[config.mk]
export PLATFORM = asap7
export DESIGN_NAME = hazard_scoreboard
export DESIGN_NICKNAME = d
export VERILOG_FILES = /design/src/rtl/hazard_scoreboard.sv
export SDC_FILE = /design/constraint.sdc
export NUM_CORES = 1
export LEC_CHECK = 0
export ABC_AREA = 1
export BUFFER_PORTS_ARGS = -buffer_cell BUFx2_ASAP7_75t_R
export CAP_MARGIN = 20
export CORE_UTILIZATION = 39
export CORNER = WC
export DETAILED_ROUTE_END_ITERATION = 8
export SYNTH_ARGS = -nofsm -noshare
export SYNTH_HDL_FRONTEND = slang
export SYNTH_SLANG_ARGS = --single-unit
[constraint.sdc]
# times in ps, capacitances in fF
create_clock -name clk -period 1640 [get_ports clk]
set_input_delay 164 -clock clk [delete_from_list [all_inputs] [get_ports clk]]
set_output_delay 164 -clock clk [all_outputs]
set_load 10 [all_outputs]
[src/rtl/hazard_scoreboard.sv]
// Per-register pending-write scoreboard with branch/jump redirect kill window.
// Optional performance counters are built when HAZARD_SCOREBOARD_PERF_EN is defined.
module hazard_scoreboard #(
    parameter int NUM_REGS    = 32,
    parameter int REG_AW      = 5,
    parameter int ALU_LAT     = 3,
    parameter int LOAD_LAT    = 4,
    parameter int FLUSH_DEPTH = 1,
    parameter int CNT_W       = 3
) (
    input  logic              clk,
    input  logic              reset_n,
    input  logic              id_valid,
    input  logic [REG_AW-1:0] id_rs1,
    input  logic [REG_AW-1:0] id_rs2,
    input  logic              id_use_rs1,
    input  logic              id_use_rs2,
    input  logic [REG_AW-1:0] id_rd,
    input  logic              id_regwen,
    input  logic              id_is_load,
    input  logic              ex_valid,
    input  logic              ex_is_branch,
    input  logic              ex_is_jump,
    input  logic [2:0]        ex_funct3,
    input  logic              br_eq,
    input  logic              br_lt,
    output logic              stall,
    output logic              id_ex_bubble,
    output logic              issue,
    output logic              branch_taken,
    output logic              flush,
    output logic [31:0]       stall_cycles,
    output logic [31:0]       flush_count
);

    localparam logic [CNT_W-1:0] ALU_LAT_C   = CNT_W'(ALU_LAT);
    localparam logic [CNT_W-1:0] LOAD_LAT_C  = CNT_W'(LOAD_LAT);
    localparam logic [CNT_W-1:0] KILL_INIT_C = CNT_W'(FLUSH_DEPTH - 1);

    logic [CNT_W-1:0]    sb_reg [NUM_REGS];
    logic [NUM_REGS-1:0] busy;
    logic [CNT_W-1:0]    kill_cnt_reg;
    logic [CNT_W-1:0]    write_lat;
    logic                cond;
    logic                taken;
    logic                kill;
    logic                haz;

    always_comb begin
        cond = 1'b0;
        case (ex_funct3)
            3'b000:         cond = br_eq;
            3'b001:         cond = ~br_eq;
            3'b100, 3'b110: cond = br_lt;
            3'b101, 3'b111: cond = ~br_lt;
            default:        cond = 1'b0;
        endcase
    end

    assign taken        = ex_valid & (ex_is_jump | (ex_is_branch & cond));
    assign branch_taken = taken;
    assign flush        = taken;
    assign kill         = taken | (kill_cnt_reg != '0);

    always_ff @(posedge clk or negedge reset_n) begin
        if (!reset_n) begin
            kill_cnt_reg <= '0;
        end else if (taken) begin
            kill_cnt_reg <= KILL_INIT_C;
        end else if (kill_cnt_reg != '0) begin
            kill_cnt_reg <= kill_cnt_reg - 1'b1;
        end
    end

    // Hazard check sees pre-update counters, so rs==rd issues on a clear entry.
    assign haz = id_valid & ((id_use_rs1 & (id_rs1 != '0) & busy[id_rs1]) |
                             (id_use_rs2 & (id_rs2 != '0) & busy[id_rs2]));

    always_comb begin
        stall        = 1'b0;
        id_ex_bubble = 1'b0;
        issue        = 1'b0;
        if (kill) begin
            id_ex_bubble = 1'b1;
        end else begin
            stall        = haz;
            id_ex_bubble = haz;
            issue        = id_valid & ~haz;
        end
    end

    assign write_lat = id_is_load ? LOAD_LAT_C : ALU_LAT_C;

    generate
        for (genvar gi = 0; gi < NUM_REGS; gi++) begin : g_sb
            if (gi == 0) begin : g_zero
                always_ff @(posedge clk or negedge reset_n) begin
                    if (!reset_n) begin
                        sb_reg[gi] <= '0;
                    end else begin
                        sb_reg[gi] <= '0;
                    end
                end
                assign busy[gi] = 1'b0;
            end else begin : g_reg
                logic [CNT_W-1:0] dec_val;
                logic [CNT_W-1:0] sb_next;
                logic             wr_hit;

                assign wr_hit  = issue & id_regwen & (id_rd == REG_AW'(gi));
                assign dec_val = (sb_reg[gi] == '0) ? '0 : sb_reg[gi] - 1'b1;
                // A younger write never shortens an older, longer pending write.
                assign sb_next = wr_hit ? ((dec_val > write_lat) ? dec_val : write_lat)
                                        : dec_val;

                always_ff @(posedge clk or negedge reset_n) begin
                    if (!reset_n) begin
                        sb_reg[gi] <= '0;
                    end else begin
                        sb_reg[gi] <= sb_next;
                    end
                end
                assign busy[gi] = (sb_reg[gi] != '0);
            end
        end
    endgenerate

`ifdef HAZARD_SCOREBOARD_PERF_EN
    logic [31:0] stall_cycles_reg;
    logic [31:0] flush_count_reg;

    always_ff @(posedge clk or negedge reset_n) begin
        if (!reset_n) begin
            stall_cycles_reg <= '0;
            flush_count_reg  <= '0;
        end else begin
            if (stall) stall_cycles_reg <= stall_cycles_reg + 32'd1;
            if (flush) flush_count_reg  <= flush_count_reg + 32'd1;
        end
    end

    assign stall_cycles = stall_cycles_reg;
    assign flush_count  = flush_count_reg;
`else
    assign stall_cycles = '0;
    assign flush_count  = '0;
`endif

endmodule

[asap7_excerpts/config.mk]
# Excerpt of asap7/config.mk
# The design's config.mk overrides what is set with ?=.
export DONT_USE_CELLS          = *x1p*_ASAP7* *xp*_ASAP7*
export DONT_USE_CELLS          += SDF* ICG*
export IO_PLACER_H             ?= M4
export IO_PLACER_V             ?= M5
export MIN_ROUTING_LAYER       ?= M2
export MIN_CLK_ROUTING_LAYER   ?= M4
export MAX_ROUTING_LAYER       ?= M7
[asap7_excerpts/tech.lef]
# Excerpt of asap7/lef/asap7_tech_1x_201209.lef
LAYER M1
  TYPE ROUTING ;
  DIRECTION VERTICAL ;
  PITCH 0.036 ;
  WIDTH 0.018 ;
END M1
LAYER M2
  TYPE ROUTING ;
  DIRECTION HORIZONTAL ;
  WIDTH 0.018 ;
  PITCH 0.045 0.036 ;
END M2
LAYER M3
  TYPE ROUTING ;
  DIRECTION VERTICAL ;
  PITCH 0.036 ;
  WIDTH 0.018 ;
END M3
LAYER M4
  TYPE ROUTING ;
  DIRECTION HORIZONTAL ;
  PITCH 0.048 ;
  WIDTH 0.024 ;
END M4
LAYER M5
  TYPE ROUTING ;
  DIRECTION VERTICAL ;
  PITCH 0.048 ;
  WIDTH 0.024 ;
END M5
LAYER M6
  TYPE ROUTING ;
  DIRECTION HORIZONTAL ;
  PITCH 0.064 ;
  WIDTH 0.032 ;
END M6
LAYER M7
  TYPE ROUTING ;
  DIRECTION VERTICAL ;
  PITCH 0.064 ;
  WIDTH 0.032 ;
  TYPE ROUTING ;
  DIRECTION VERTICAL ;
END M7
# Excerpt of asap7/lef/asap7sc7p5t_28_R_1x_220121a.lef
SITE asap7sc7p5t
  CLASS CORE ;
  SIZE 0.054 BY 0.270 ;
END asap7sc7p5t
[asap7_excerpts/setRC.tcl]
# Excerpt of asap7/setRC.tcl
# kohm/um and fF/um, for estimates until the routed wires are extracted.
set_layer_rc -layer M2 -resistance 4.62311E-02 -capacitance 1.84542E-01
set_layer_rc -layer M3 -resistance 3.63251E-02 -capacitance 1.53955E-01
set_layer_rc -layer M4 -resistance 2.03083E-02 -capacitance 1.89434E-01
set_layer_rc -layer M5 -resistance 1.93005E-02 -capacitance 1.71593E-01
set_layer_rc -layer M6 -resistance 1.18619E-02 -capacitance 1.76146E-01
set_layer_rc -layer M7 -resistance 1.25311E-02 -capacitance 1.47030E-01
set_wire_rc -signal -resistance 3.23151E-02 -capacitance 1.73323E-01
set_wire_rc -clock -resistance 5.13971E-02 -capacitance 1.44549E-01
[asap7_excerpts/cells.lib]
/* Parts of the Liberty data used for synthesis and timing (excerpt, values as in the source). It
   holds, for a selection of cell families, the type with the most instances after synthesis of the
   first run. Some cells of the worst setup path after layout of the first run are included. Some of
   that path's arcs have their delay table, with only the index points near the path's slews and
   loads. All files have the units and conditions of the first. Everything else is left out. */
/* asap7/lib/NLDM/asap7sc7p5t_INVBUF_RVT_SS_nldm_220122.lib.gz */
library (asap7sc7p5t_INVBUF_RVT_SS_nldm_211120) {
  delay_model : table_lookup;
  capacitive_load_unit (1,ff);
  leakage_power_unit : "1pW";
  time_unit : "1ps";
  voltage_unit : "1V";
  nom_temperature : 100;
  nom_voltage : 0.63;
  operating_conditions (PVT_0P63V_100C) {
    process : 1;
    temperature : 100;
    voltage : 0.63;
  }
  lu_table_template (delay_template_7x7_x1) {
    variable_1 : input_net_transition;
    variable_2 : total_output_net_capacitance;
  }
  cell (BUFx2_ASAP7_75t_R) {
    area : 0.0729;
    pin (Y) {
      direction : output;
      function : "A";
      max_capacitance : 92.16;
      timing () {
        related_pin : "A";
        timing_sense : positive_unate;
        timing_type : combinational;
        cell_rise (delay_template_7x7_x1) {
          index_1 ("5, 10");
          index_2 ("11.52, 23.04, 46.08");
          values ( \
            "58.0474, 95.0163, 168.819", \
            "59.9505, 96.839, 170.67" \
          );
        }
      }
    }
    pin (A) {
      direction : input;
      capacitance : 0.5065;
      rise_capacitance : 0.5065;
      fall_capacitance : 0.506375;
    }
  }
  cell (INVx11_ASAP7_75t_R) {
    area : 0.18954;
    pin (Y) {
      direction : output;
      function : "!A";
      max_capacitance : 368.64;
      timing () {
        related_pin : "A";
        timing_sense : negative_unate;
        timing_type : combinational;
        cell_fall (delay_template_7x7_x1) {
          index_1 ("80, 160");
          index_2 ("5.76, 11.52, 23.04, 46.08");
          values ( \
            "21.0451, 27.8324, 37.9803, 52.7023", \
            "28.0138, 37.4788, 51.7635, 72.3762" \
          );
        }
      }
    }
    pin (A) {
      direction : input;
      capacitance : 5.8646;
      rise_capacitance : 5.8646;
      fall_capacitance : 5.86188;
    }
  }
  cell (INVx1_ASAP7_75t_R) {
    area : 0.04374;
    leakage_power () {
      value : 707.158;
    }
    pin (Y) {
      direction : output;
      function : "!A";
      max_capacitance : 46.08;
    }
    pin (A) {
      direction : input;
      capacitance : 0.578766;
      rise_capacitance : 0.578766;
      fall_capacitance : 0.578112;
    }
  }
}
/* asap7/lib/NLDM/asap7sc7p5t_OA_RVT_SS_nldm_211120.lib.gz */
library (asap7sc7p5t_OA_RVT_SS_nldm_211120) {
  lu_table_template (delay_template_7x7_x1) {
    variable_1 : input_net_transition;
    variable_2 : total_output_net_capacitance;
  }
  cell (OAI21x1_ASAP7_75t_R) {
    area : 0.11664;
    leakage_power () {
      value : 1909.21;
    }
    pin (Y) {
      direction : output;
      function : "(!A1 * !A2) + (!B)";
      max_capacitance : 46.08;
      timing () {
        related_pin : "A2";
        timing_sense : negative_unate;
        timing_type : combinational;
        cell_fall (delay_template_7x7_x1) {
          index_1 ("10, 20, 40, 80, 160, 320");
          index_2 ("0.72, 1.44, 2.88");
          values ( \
            "12.3579, 15.5577, 21.8697", \
            "14.9205, 18.25, 24.5321", \
            "18.8855, 22.7291, 29.7873", \
            "24.6344, 29.6402, 38.1555", \
            "32.2809, 39.1273, 50.472", \
            "42.4295, 51.7722, 67.3985" \
          );
        }
      }
    }
    pin (A1) {
      direction : input;
      capacitance : 1.02824;
      rise_capacitance : 1.02824;
      fall_capacitance : 1.01848;
    }
    pin (A2) {
      direction : input;
      capacitance : 0.874367;
      rise_capacitance : 0.874367;
      fall_capacitance : 0.872499;
    }
    pin (B) {
      direction : input;
      capacitance : 1.16756;
      rise_capacitance : 1.16664;
      fall_capacitance : 1.16756;
    }
  }
}
/* asap7/lib/NLDM/asap7sc7p5t_SEQ_RVT_SS_nldm_220123.lib */
library (asap7sc7p5t_SEQ_RVT_SS_nldm_220123) {
  cell (DFFASRHQNx1_ASAP7_75t_R) {
    area : 0.37908;
    leakage_power () {
      value : 4004.39;
    }
    pin (QN) {
      direction : output;
      function : "IQN";
      max_capacitance : 46.08;
    }
    pin (CLK) {
      direction : input;
      capacitance : 0.433982;
      rise_capacitance : 0.433982;
      fall_capacitance : 0.433396;
    }
    pin (D) {
      direction : input;
      capacitance : 0.527811;
      rise_capacitance : 0.527811;
      fall_capacitance : 0.521693;
    }
    pin (RESETN) {
      direction : input;
      capacitance : 0.704025;
      rise_capacitance : 0.704025;
      fall_capacitance : 0.701066;
    }
    pin (SETN) {
      direction : input;
      capacitance : 1.02641;
      rise_capacitance : 1.02641;
      fall_capacitance : 1.0259;
    }
    ff (IQN,IQNN) {
      clear : "!SETN";
      clocked_on : "CLK";
      next_state : "!D";
      preset : "!RESETN";
    }
  }
}
/* asap7/lib/NLDM/asap7sc7p5t_SIMPLE_RVT_SS_nldm_211120.lib.gz */
library (asap7sc7p5t_SIMPLE_RVT_SS_nldm_211120) {
  lu_table_template (delay_template_7x7_x1) {
    variable_1 : input_net_transition;
    variable_2 : total_output_net_capacitance;
  }
  cell (NAND2x1_ASAP7_75t_R) {
    area : 0.08748;
    pin (Y) {
      direction : output;
      function : "(!A) + (!B)";
      max_capacitance : 46.08;
      timing () {
        related_pin : "A";
        timing_sense : negative_unate;
        timing_type : combinational;
        cell_rise (delay_template_7x7_x1) {
          index_1 ("20, 40");
          index_2 ("0.72, 1.44, 2.88");
          values ( \
            "20.3222, 25.1208, 34.5319", \
            "27.0473, 32.5429, 42.1174" \
          );
        }
      }
    }
    pin (A) {
      direction : input;
      capacitance : 0.924899;
      rise_capacitance : 0.924899;
      fall_capacitance : 0.89242;
    }
    pin (B) {
      direction : input;
      capacitance : 0.924444;
      rise_capacitance : 0.924352;
      fall_capacitance : 0.924444;
    }
  }
}
# == Use of the excerpt's cells after synthesis of the first run ==
# synth_cell_usage
lib_cell,n,total_area_um2
OAI21x1,195,22.745
INVx1,181,7.917
DFFASRHQNx1,96,36.392
BUFx2,73,5.322
NAND2x1,71,6.211
INVx11,1,0.190
other types (32),394,44.994
all cells,1011,123.770

# == Cell delays on the worst setup path of the routed design of the first run ==
# Extracted parasitics: loads include the wires, and delays are computed at the effective capacitance, not at the whole load.
# layout_path_start
path_type,input port to flip-flop
port_arrival_ps,164.0
# layout_arcs
lib_cell,pins,edge_in_out,input_wire_delay_ps,input_transition_ps,fanout,load_fF,cell_delay_ps
BUFx2,A->Y,rise->rise,0.1,0.3,10,17.43,73.5
INVx11,A->Y,rise->fall,3.7,136.8,9,12.01,34.6
NOR2x2,B->Y,fall->rise,1.9,42.0,8,9.42,49.1
AOI21x1,A1->Y,rise->fall,1.1,78.9,1,1.06,30.3
NAND2x1,A->Y,fall->rise,0.1,32.4,1,1.43,29.6
NOR2x1,B->Y,rise->fall,0.2,33.9,1,1.34,23.1
OAI21x1,A1->Y,fall->rise,0.1,28.5,1,0.96,23.5
OAI21x1,A2->Y,rise->fall,0.1,28.7,1,2.02,22.8
NOR2x2,B->Y,fall->rise,0.2,28.4,2,4.28,28.4
NOR2x2,A->Y,rise->fall,0.2,40.5,3,4.88,33.5
NAND3x2,A->Y,fall->rise,0.4,37.1,23,24.48,96.7
BUFx3,A->Y,rise->rise,0.9,216.8,40,44.03,146.2
OAI21x1,A2->Y,rise->fall,25.3,246.5,1,1.28,44.1
OAI21x1,B->Y,fall->rise,0.1,53.9,1,0.61,18.4
# layout_path_end
t_arrival_ps,852.3
t_required_ps,1704.2
path_slack_ps,851.9

==> flow_metrics.tcl, run 1 <==
set metrics [dict create \
    status "complete, no violations" \
    grt.busiest_layer "M2" \
    worstSetupEndpointType "flop" \
    die_area_um2 392.6 \
    synth_top_flop_cell "DFFASRHQNx1" \
    cp-start-kind "input pin" \
    slowest_stage "BUFx3" \
    io_pins 99 \
    clk_pin_slew_worst_paths_ps 48 \
    grt_pass1_vias 7686 \
    grt_util_m3 0.1567 \
    cp_common_cell "OAI21x1" \
    gp_congestion 0.5769 \
    synth.top_cells.by_count "OAI21x1, INVx1, DFFASRHQNx1" \
    cap_violations 0 \
    port_buffers 34 \
    grtUsagem4 0.01858 \
    m2_usage 0.1938 \
    htree_levels 3 \
    grt_overflow 0 \
    drc_errors 0 \
    power_frac_comb 0.488 \
    utilization 0.4178 \
    yosys_warnings 1 \
    async_flop_share 1.000 \
    finalSetupViolations 0 \
    yosysTopAreaCell "DFFASRHQNx1" \
    final-seq-area_um2 36.39 \
    wire_per_inst_um 1.988 \
    switchingPower_mw 0.08304 \
    fp.coreArea_um2 311.8 \
    ctsHoldBuffers 0 \
    rsz0062_at_grt "no" \
    ys_top_cells_by_area "DFFASRHQNx1, OAI21x1, OA21x2" \
    dpl.hpwl_um 1876 \
    fin_worst_skew_ps 10.36 \
    syn_inst 1011 \
    clock_sinks 96 \
    initialDrtViolationCount 178 \
    netlist_area_um2 123.8 \
    cts_buffers 9 \
    power.internal_mw 0.08847 \
    swShare 0.4803 \
    syn_avg_cell_area_um2 0.1224 \
    clock.fmax_mhz 1269 \
    synth_most_common_cell "OAI21x1" \
    area_delta_synth_final_pct 5.253 \
    start_util 0.3970 \
    fin_crit_ps 788.1 \
    clock-root-buffer "BUFx4" \
    period_share 0.4806 \
    ys_seq_area_frac 0.2940 \
    post-cts-setup-buffer-count 0 \
    nFillCells 1627 \
    grt_max_degree 50 \
    wl_m3_um 1214 \
    p_leak_nw 1363 \
    crit_path_cell_trace "BUFx2 > INVx11 > NOR2x2 > AOI21x1 > NAND2x1 > NOR2x1 > OAI21x1 > OAI21x1 > NOR2x2 > NOR2x2 > NAND3x2 > BUFx3 > OAI21x1 > OAI21x1" \
    path_max_fanout 40 \
    power_frac_clock 0.205 \
    multi_input_area_um2 69.60 \
    rows 65 \
    p_seq_frac 0.307 \
    slowest_delay_ps 146 \
    routed_wl_um 2513 \
    powerDensity_nw_per_um2 1327 \
    final_hold_viol_count 0 \
    die_height_um 19.81 \
    via_per_inst 6.706 \
    cts-resized-gates 0 \
    cts_buffer_depth 2 \
    drive_gt1_frac 0.2108 \
    wl_m2_um 1045 \
    grt.total_usage 0.07948 \
    worst_slew_pin_slew_ps 246.8 \
    nets 1159 \
    drtPass1Iterations 4 \
    vdd_ir_drop_max_mv 0.3726 \
    netlist.area_leader.share 0.2940 \
    required_ps 1704 \
    grt_pass1_wl_um 3958 \
    cts_tree "built" \
    fp.dieW_um 19.81 \
    cp_data_arrival_time_ps 852 \
    fin_tns_setup_ps 0 \
    critical_path_class "in -> reg" \
    hold_class "in -> async" \
    n_antenna_cell 0 \
    wl_m4_um 183 \
    synth_cell_types 38 \
    ant_nets 0 \
    via_count 8476 \
    clk_latency_ps 102 \
    largest_reg_flops 93 \
    slew_headroom 0.2288 \
    synth-seq-cells 96 \
    slew_viol_final 0 \
]
## metrics by stage
step / std cells / total power [mW] / area (µm²) / setup WS [ps] / hold slack (ps)
floorplan: 1169 / 0.1327 / 130.7 / 971.4 / 89.95
global placement: 1248 / 0.1384 / 128.3 / 762.6 / 94.32
detailed placement: 1248 / 0.1386 / 128.3 / 753.2 / 93.95
CTS: 1264 / 0.1739 / 130.3 / 862.4 / 93.40
global route: 1264 / 0.1803 / 130.3 / 827.7 / 91.27
finish: 1264 / 0.1729 / 130.3 / 851.9 / 92.42
## worst max-delay path, delay by kind of cell
family,cells,cell delay (ps)
buffers and inverters,3,254
AOI/OAI and AO/OA,5,139
and+or+nand+nor,6,260
## cells by family after synthesis
group,after synthesis,synth area share
buf+inv,277,0.1429
flops,96,0.2940
compound gates,364,0.3208
xor+xnor,2,0.002592
simple gates,270,0.2390
other cells,2,0.0007068
## cells in the final DEF (no fill, tap or decap), types with 24 or more instances in the layout
master	synthesis	final
AND2x2	45	45
TIELOx1	1	64
NOR2x1	62	62
AOI21x1	33	33
NAND2x1	71	71
BUFx2	73	35
TIEHIx1	1	96
AO21x1	54	54
OA21x2	80	80
OAI21x1	195	195
INVx1	181	180
NAND3x1	24	24
DFFASRHQNx1	96	96
## cell type report
cell class                      count  share of cell area
Clock inverter                      2            0.001567
Tie cell                          160             0.05372
Clock buffer                       14             0.01365
Inverter                          187             0.06536
Multi-Input combinational cell    636              0.5343
Timing Repair Buffer               39             0.02294
Tap cell                          130             0.02910
Sequential cell                    96              0.2794
## power by group through the flow
stage	Combinational, mW	Sequential (mW)	Clock (mW)
2_1_floorplan	0.0798	0.0529	0
3_3_place_gp	0.0842	0.0542	0
3_5_place_dp	0.0843	0.0543	0
4_1_cts	0.0846	0.0531	0.0363
5_1_grt	0.0887	0.0538	0.0378
6_report	0.0844	0.0530	0.0355
## metal layers
layer	share of wire	up-vias
M1	-	3265
M2	0.42	4780
M3	0.48	368
M4	0.073	63
M5	0.028	0
M6	0	0
M7	0	-
## final timing paths
check                                            start                          end  slack, ps  cells after the start
min in group clk           kill_cnt_reg[2]$_DFFE_PN0P_  kill_cnt_reg[2]$_DFFE_PN0P_         93                      1
setup reg to reg                  sb_reg[48]$_DFF_PN0_         sb_reg[43]$_DFF_PN0_        867                     13
max in group asynchronous                      reset_n         sb_reg[37]$_DFF_PN0_       1330                      2
setup / recovery                             id_rs2[0]         sb_reg[43]$_DFF_PN0_        852                     14
hold / removal                                 reset_n         sb_reg[68]$_DFF_PN0_         92                      1
hold reg to reg            kill_cnt_reg[2]$_DFFE_PN0P_  kill_cnt_reg[2]$_DFFE_PN0P_         93                      1
(Power assumes the default switching activity.)
==> run 2: changes to the inputs <==
Clock period 1640 ps to 710 ps, I/O delays scaled along.
==> run 2 against run 1 <==
Clock skew shrank 1.4 ps. Critical path depth shrank 3. Power grew 140%. Highest routed layer unchanged. Sequential power grew 130%. Sequential share of layout area shrank 0.39 points.
==> flow_metrics.tcl, run 2 (synthesis results as in run 1) <==
set metrics [dict create \
    final_common_cell "OAI21x1" \
    rsz0062_at_grt "no" \
    ant_nets 0 \
    fp.dieW_um 19.81 \
    clock.fmax_mhz 1456 \
    status "complete, no violations" \
    final_area_um2 132.1 \
    vdd_ir_drop_max_mv 1.168 \
    wl_m2_um 1057 \
    fin_tns_setup_ps 0 \
    drive_gt1_frac 0.2264 \
    r2r_slack_ps 110 \
    drc_errors 0 \
    cts_buffer_depth 2 \
    cts_tree "built" \
    port_buffers 34 \
    nFillCells 1661 \
    cts_buffers 9 \
    fin_worst_skew_ps 8.955 \
    fp.coreArea_um2 311.8 \
    powerDensity_nw_per_um2 3082 \
    critical_path_class "reg -> out" \
    mostFrequentLayoutCells "OAI21x1, INVx1, DFFASRHQNx1, TIEHIx1, OA21x2" \
    place_area_um2 128.9 \
    gp_congestion 0.5628 \
    slew_headroom 0.3302 \
    hold_class "in -> async" \
    grt_max_degree 53 \
    die_area_um2 392.6 \
    path_max_fanout 10 \
    die_height_um 19.81 \
    r2r_start "sb_reg[66]$_DFF_PN0_" \
    dpl.cell_count 1253 \
    grt_pass1_vias 7802 \
    initialDrtViolationCount 180 \
    n_antenna_cell 0 \
    clk_latency_ps 101 \
    nets 1178 \
    htree_levels 3 \
    finalSetupViolations 0 \
    grt.total_usage 0.08004 \
    rows 65 \
    endpoint "issue" \
    cap_violations 0 \
    worstSetupEndpointType "primary output" \
    wire_per_inst_um 1.999 \
    routed_wl_um 2565 \
    required_ps 639 \
    grt_overflow 0 \
    p_leak_nw 1405 \
    grt_pass1_wl_um 3970 \
    slew_viol_final 0 \
    cp_data_arrival_time_ps 616 \
    period_share 0.9671 \
    drtPass1Iterations 3 \
    clock_sinks 96 \
    worst_slew_pin_slew_ps 214.3 \
    clk_pin_slew_worst_paths_ps 43 \
    worst_r2r_path_depth 13 \
    clock-root-buffer "BUFx4" \
    place_ws_ps 81.12 \
    fin_crit_ps 686.6 \
    via_per_inst 6.713 \
    crit_path_start "sb_reg[51]$_DFF_PN0_" \
    dpl.hpwl_um 1913 \
    wl_m3_um 1222 \
    start_util 0.3970 \
    via_count 8613 \
    area_delta_synth_final_pct 6.750 \
    cp-start-kind "flop" \
    setup_ws_ps 23.38 \
    wl_m4_um 210 \
    layout.cells.non_filler 1283 \
    io_pins 99 \
    largest_reg_flops 93 \
    final_hold_viol_count 0 \
    rr_endpoint "sb_reg[42]$_DFF_PN0_" \
]
[run 2: metrics by stage]
step                hold slack, ps  utilization  power, mW
finish                       19.19       0.4238     0.4072
global route                 18.13       0.4238     0.4246
CTS                          1.023       0.4202     0.4018
detailed placement           92.78       0.4136     0.3198
global placement             93.07       0.4136     0.3195
floorplan                    42.75            -     0.3044
[run 2: routing by layer]
metal	global-route usage	vias to the layer above	part of all wire
M6	0	0	0
M3	0.1569	396	0.48
M4	0.02149	67	0.082
M5	0.01762	0	0.029
M2	0.1947	4846	0.41
M1	-	3304	-
M7	0	-	0
[run 2: layout make-up]
type | instances | area, µm² | share of cell area
inverter | 187 | 8.515 | 0.06444
clock inverter | 2 | 0.2041 | 0.001545
tap | 130 | 3.791 | 0.02869
clock buffer | 14 | 1.779 | 0.01346
sequential | 96 | 36.39 | 0.2754
timing repair buffer | 58 | 4.666 | 0.03531
tie | 160 | 6.998 | 0.05297
multi-input combinational | 636 | 69.78 | 0.5281
[run 2: what timing repair did]
item,CTS,global route
setup endpoints to repair,0,1
endpoints found under the hold margin,8,1
setup buffers,0,12
gates resized for setup,0,3
hold buffers,1,1
[run 2: how the worst min path moves through the flow]
| stage | start | end |
|---|---|---|
| 2_1_floorplan | reset_n | kill_cnt_reg[0]$_DFFE_PN0P_ |
| 3_3_place_gp | kill_cnt_reg[2]$_DFFE_PN0P_ | kill_cnt_reg[2]$_DFFE_PN0P_ |
| 3_5_place_dp | kill_cnt_reg[2]$_DFFE_PN0P_ | kill_cnt_reg[2]$_DFFE_PN0P_ |
| 4_1_cts | ex_valid | kill_cnt_reg[0]$_DFFE_PN0P_ |
| 5_1_grt | reset_n | sb_reg[54]$_DFF_PN0_ |
| 6_report | reset_n | sb_reg[54]$_DFF_PN0_ |
[run 2: worst max-delay path, stage by stage, from the launching register on]
cell         delay [ps]
DFFASRHQNx1         117
NAND2x1              54
INVx1                27
AO21x1               39
AOI21x1              24
NOR2x1               25
OAI21x1              29
NOR2x2               23
NOR2x2               28
NOR3x2               33
BUFx6f               48
BUFx2                64
[run 2: power breakdown]
part	leakage, nW	internal [mW]	total (mW)	switching [mW]
clock network	35.4	0.0379	0.0826	0.0446
registers	176	0.101	0.121	0.0207
logic	1190	0.0723	0.203	0.130
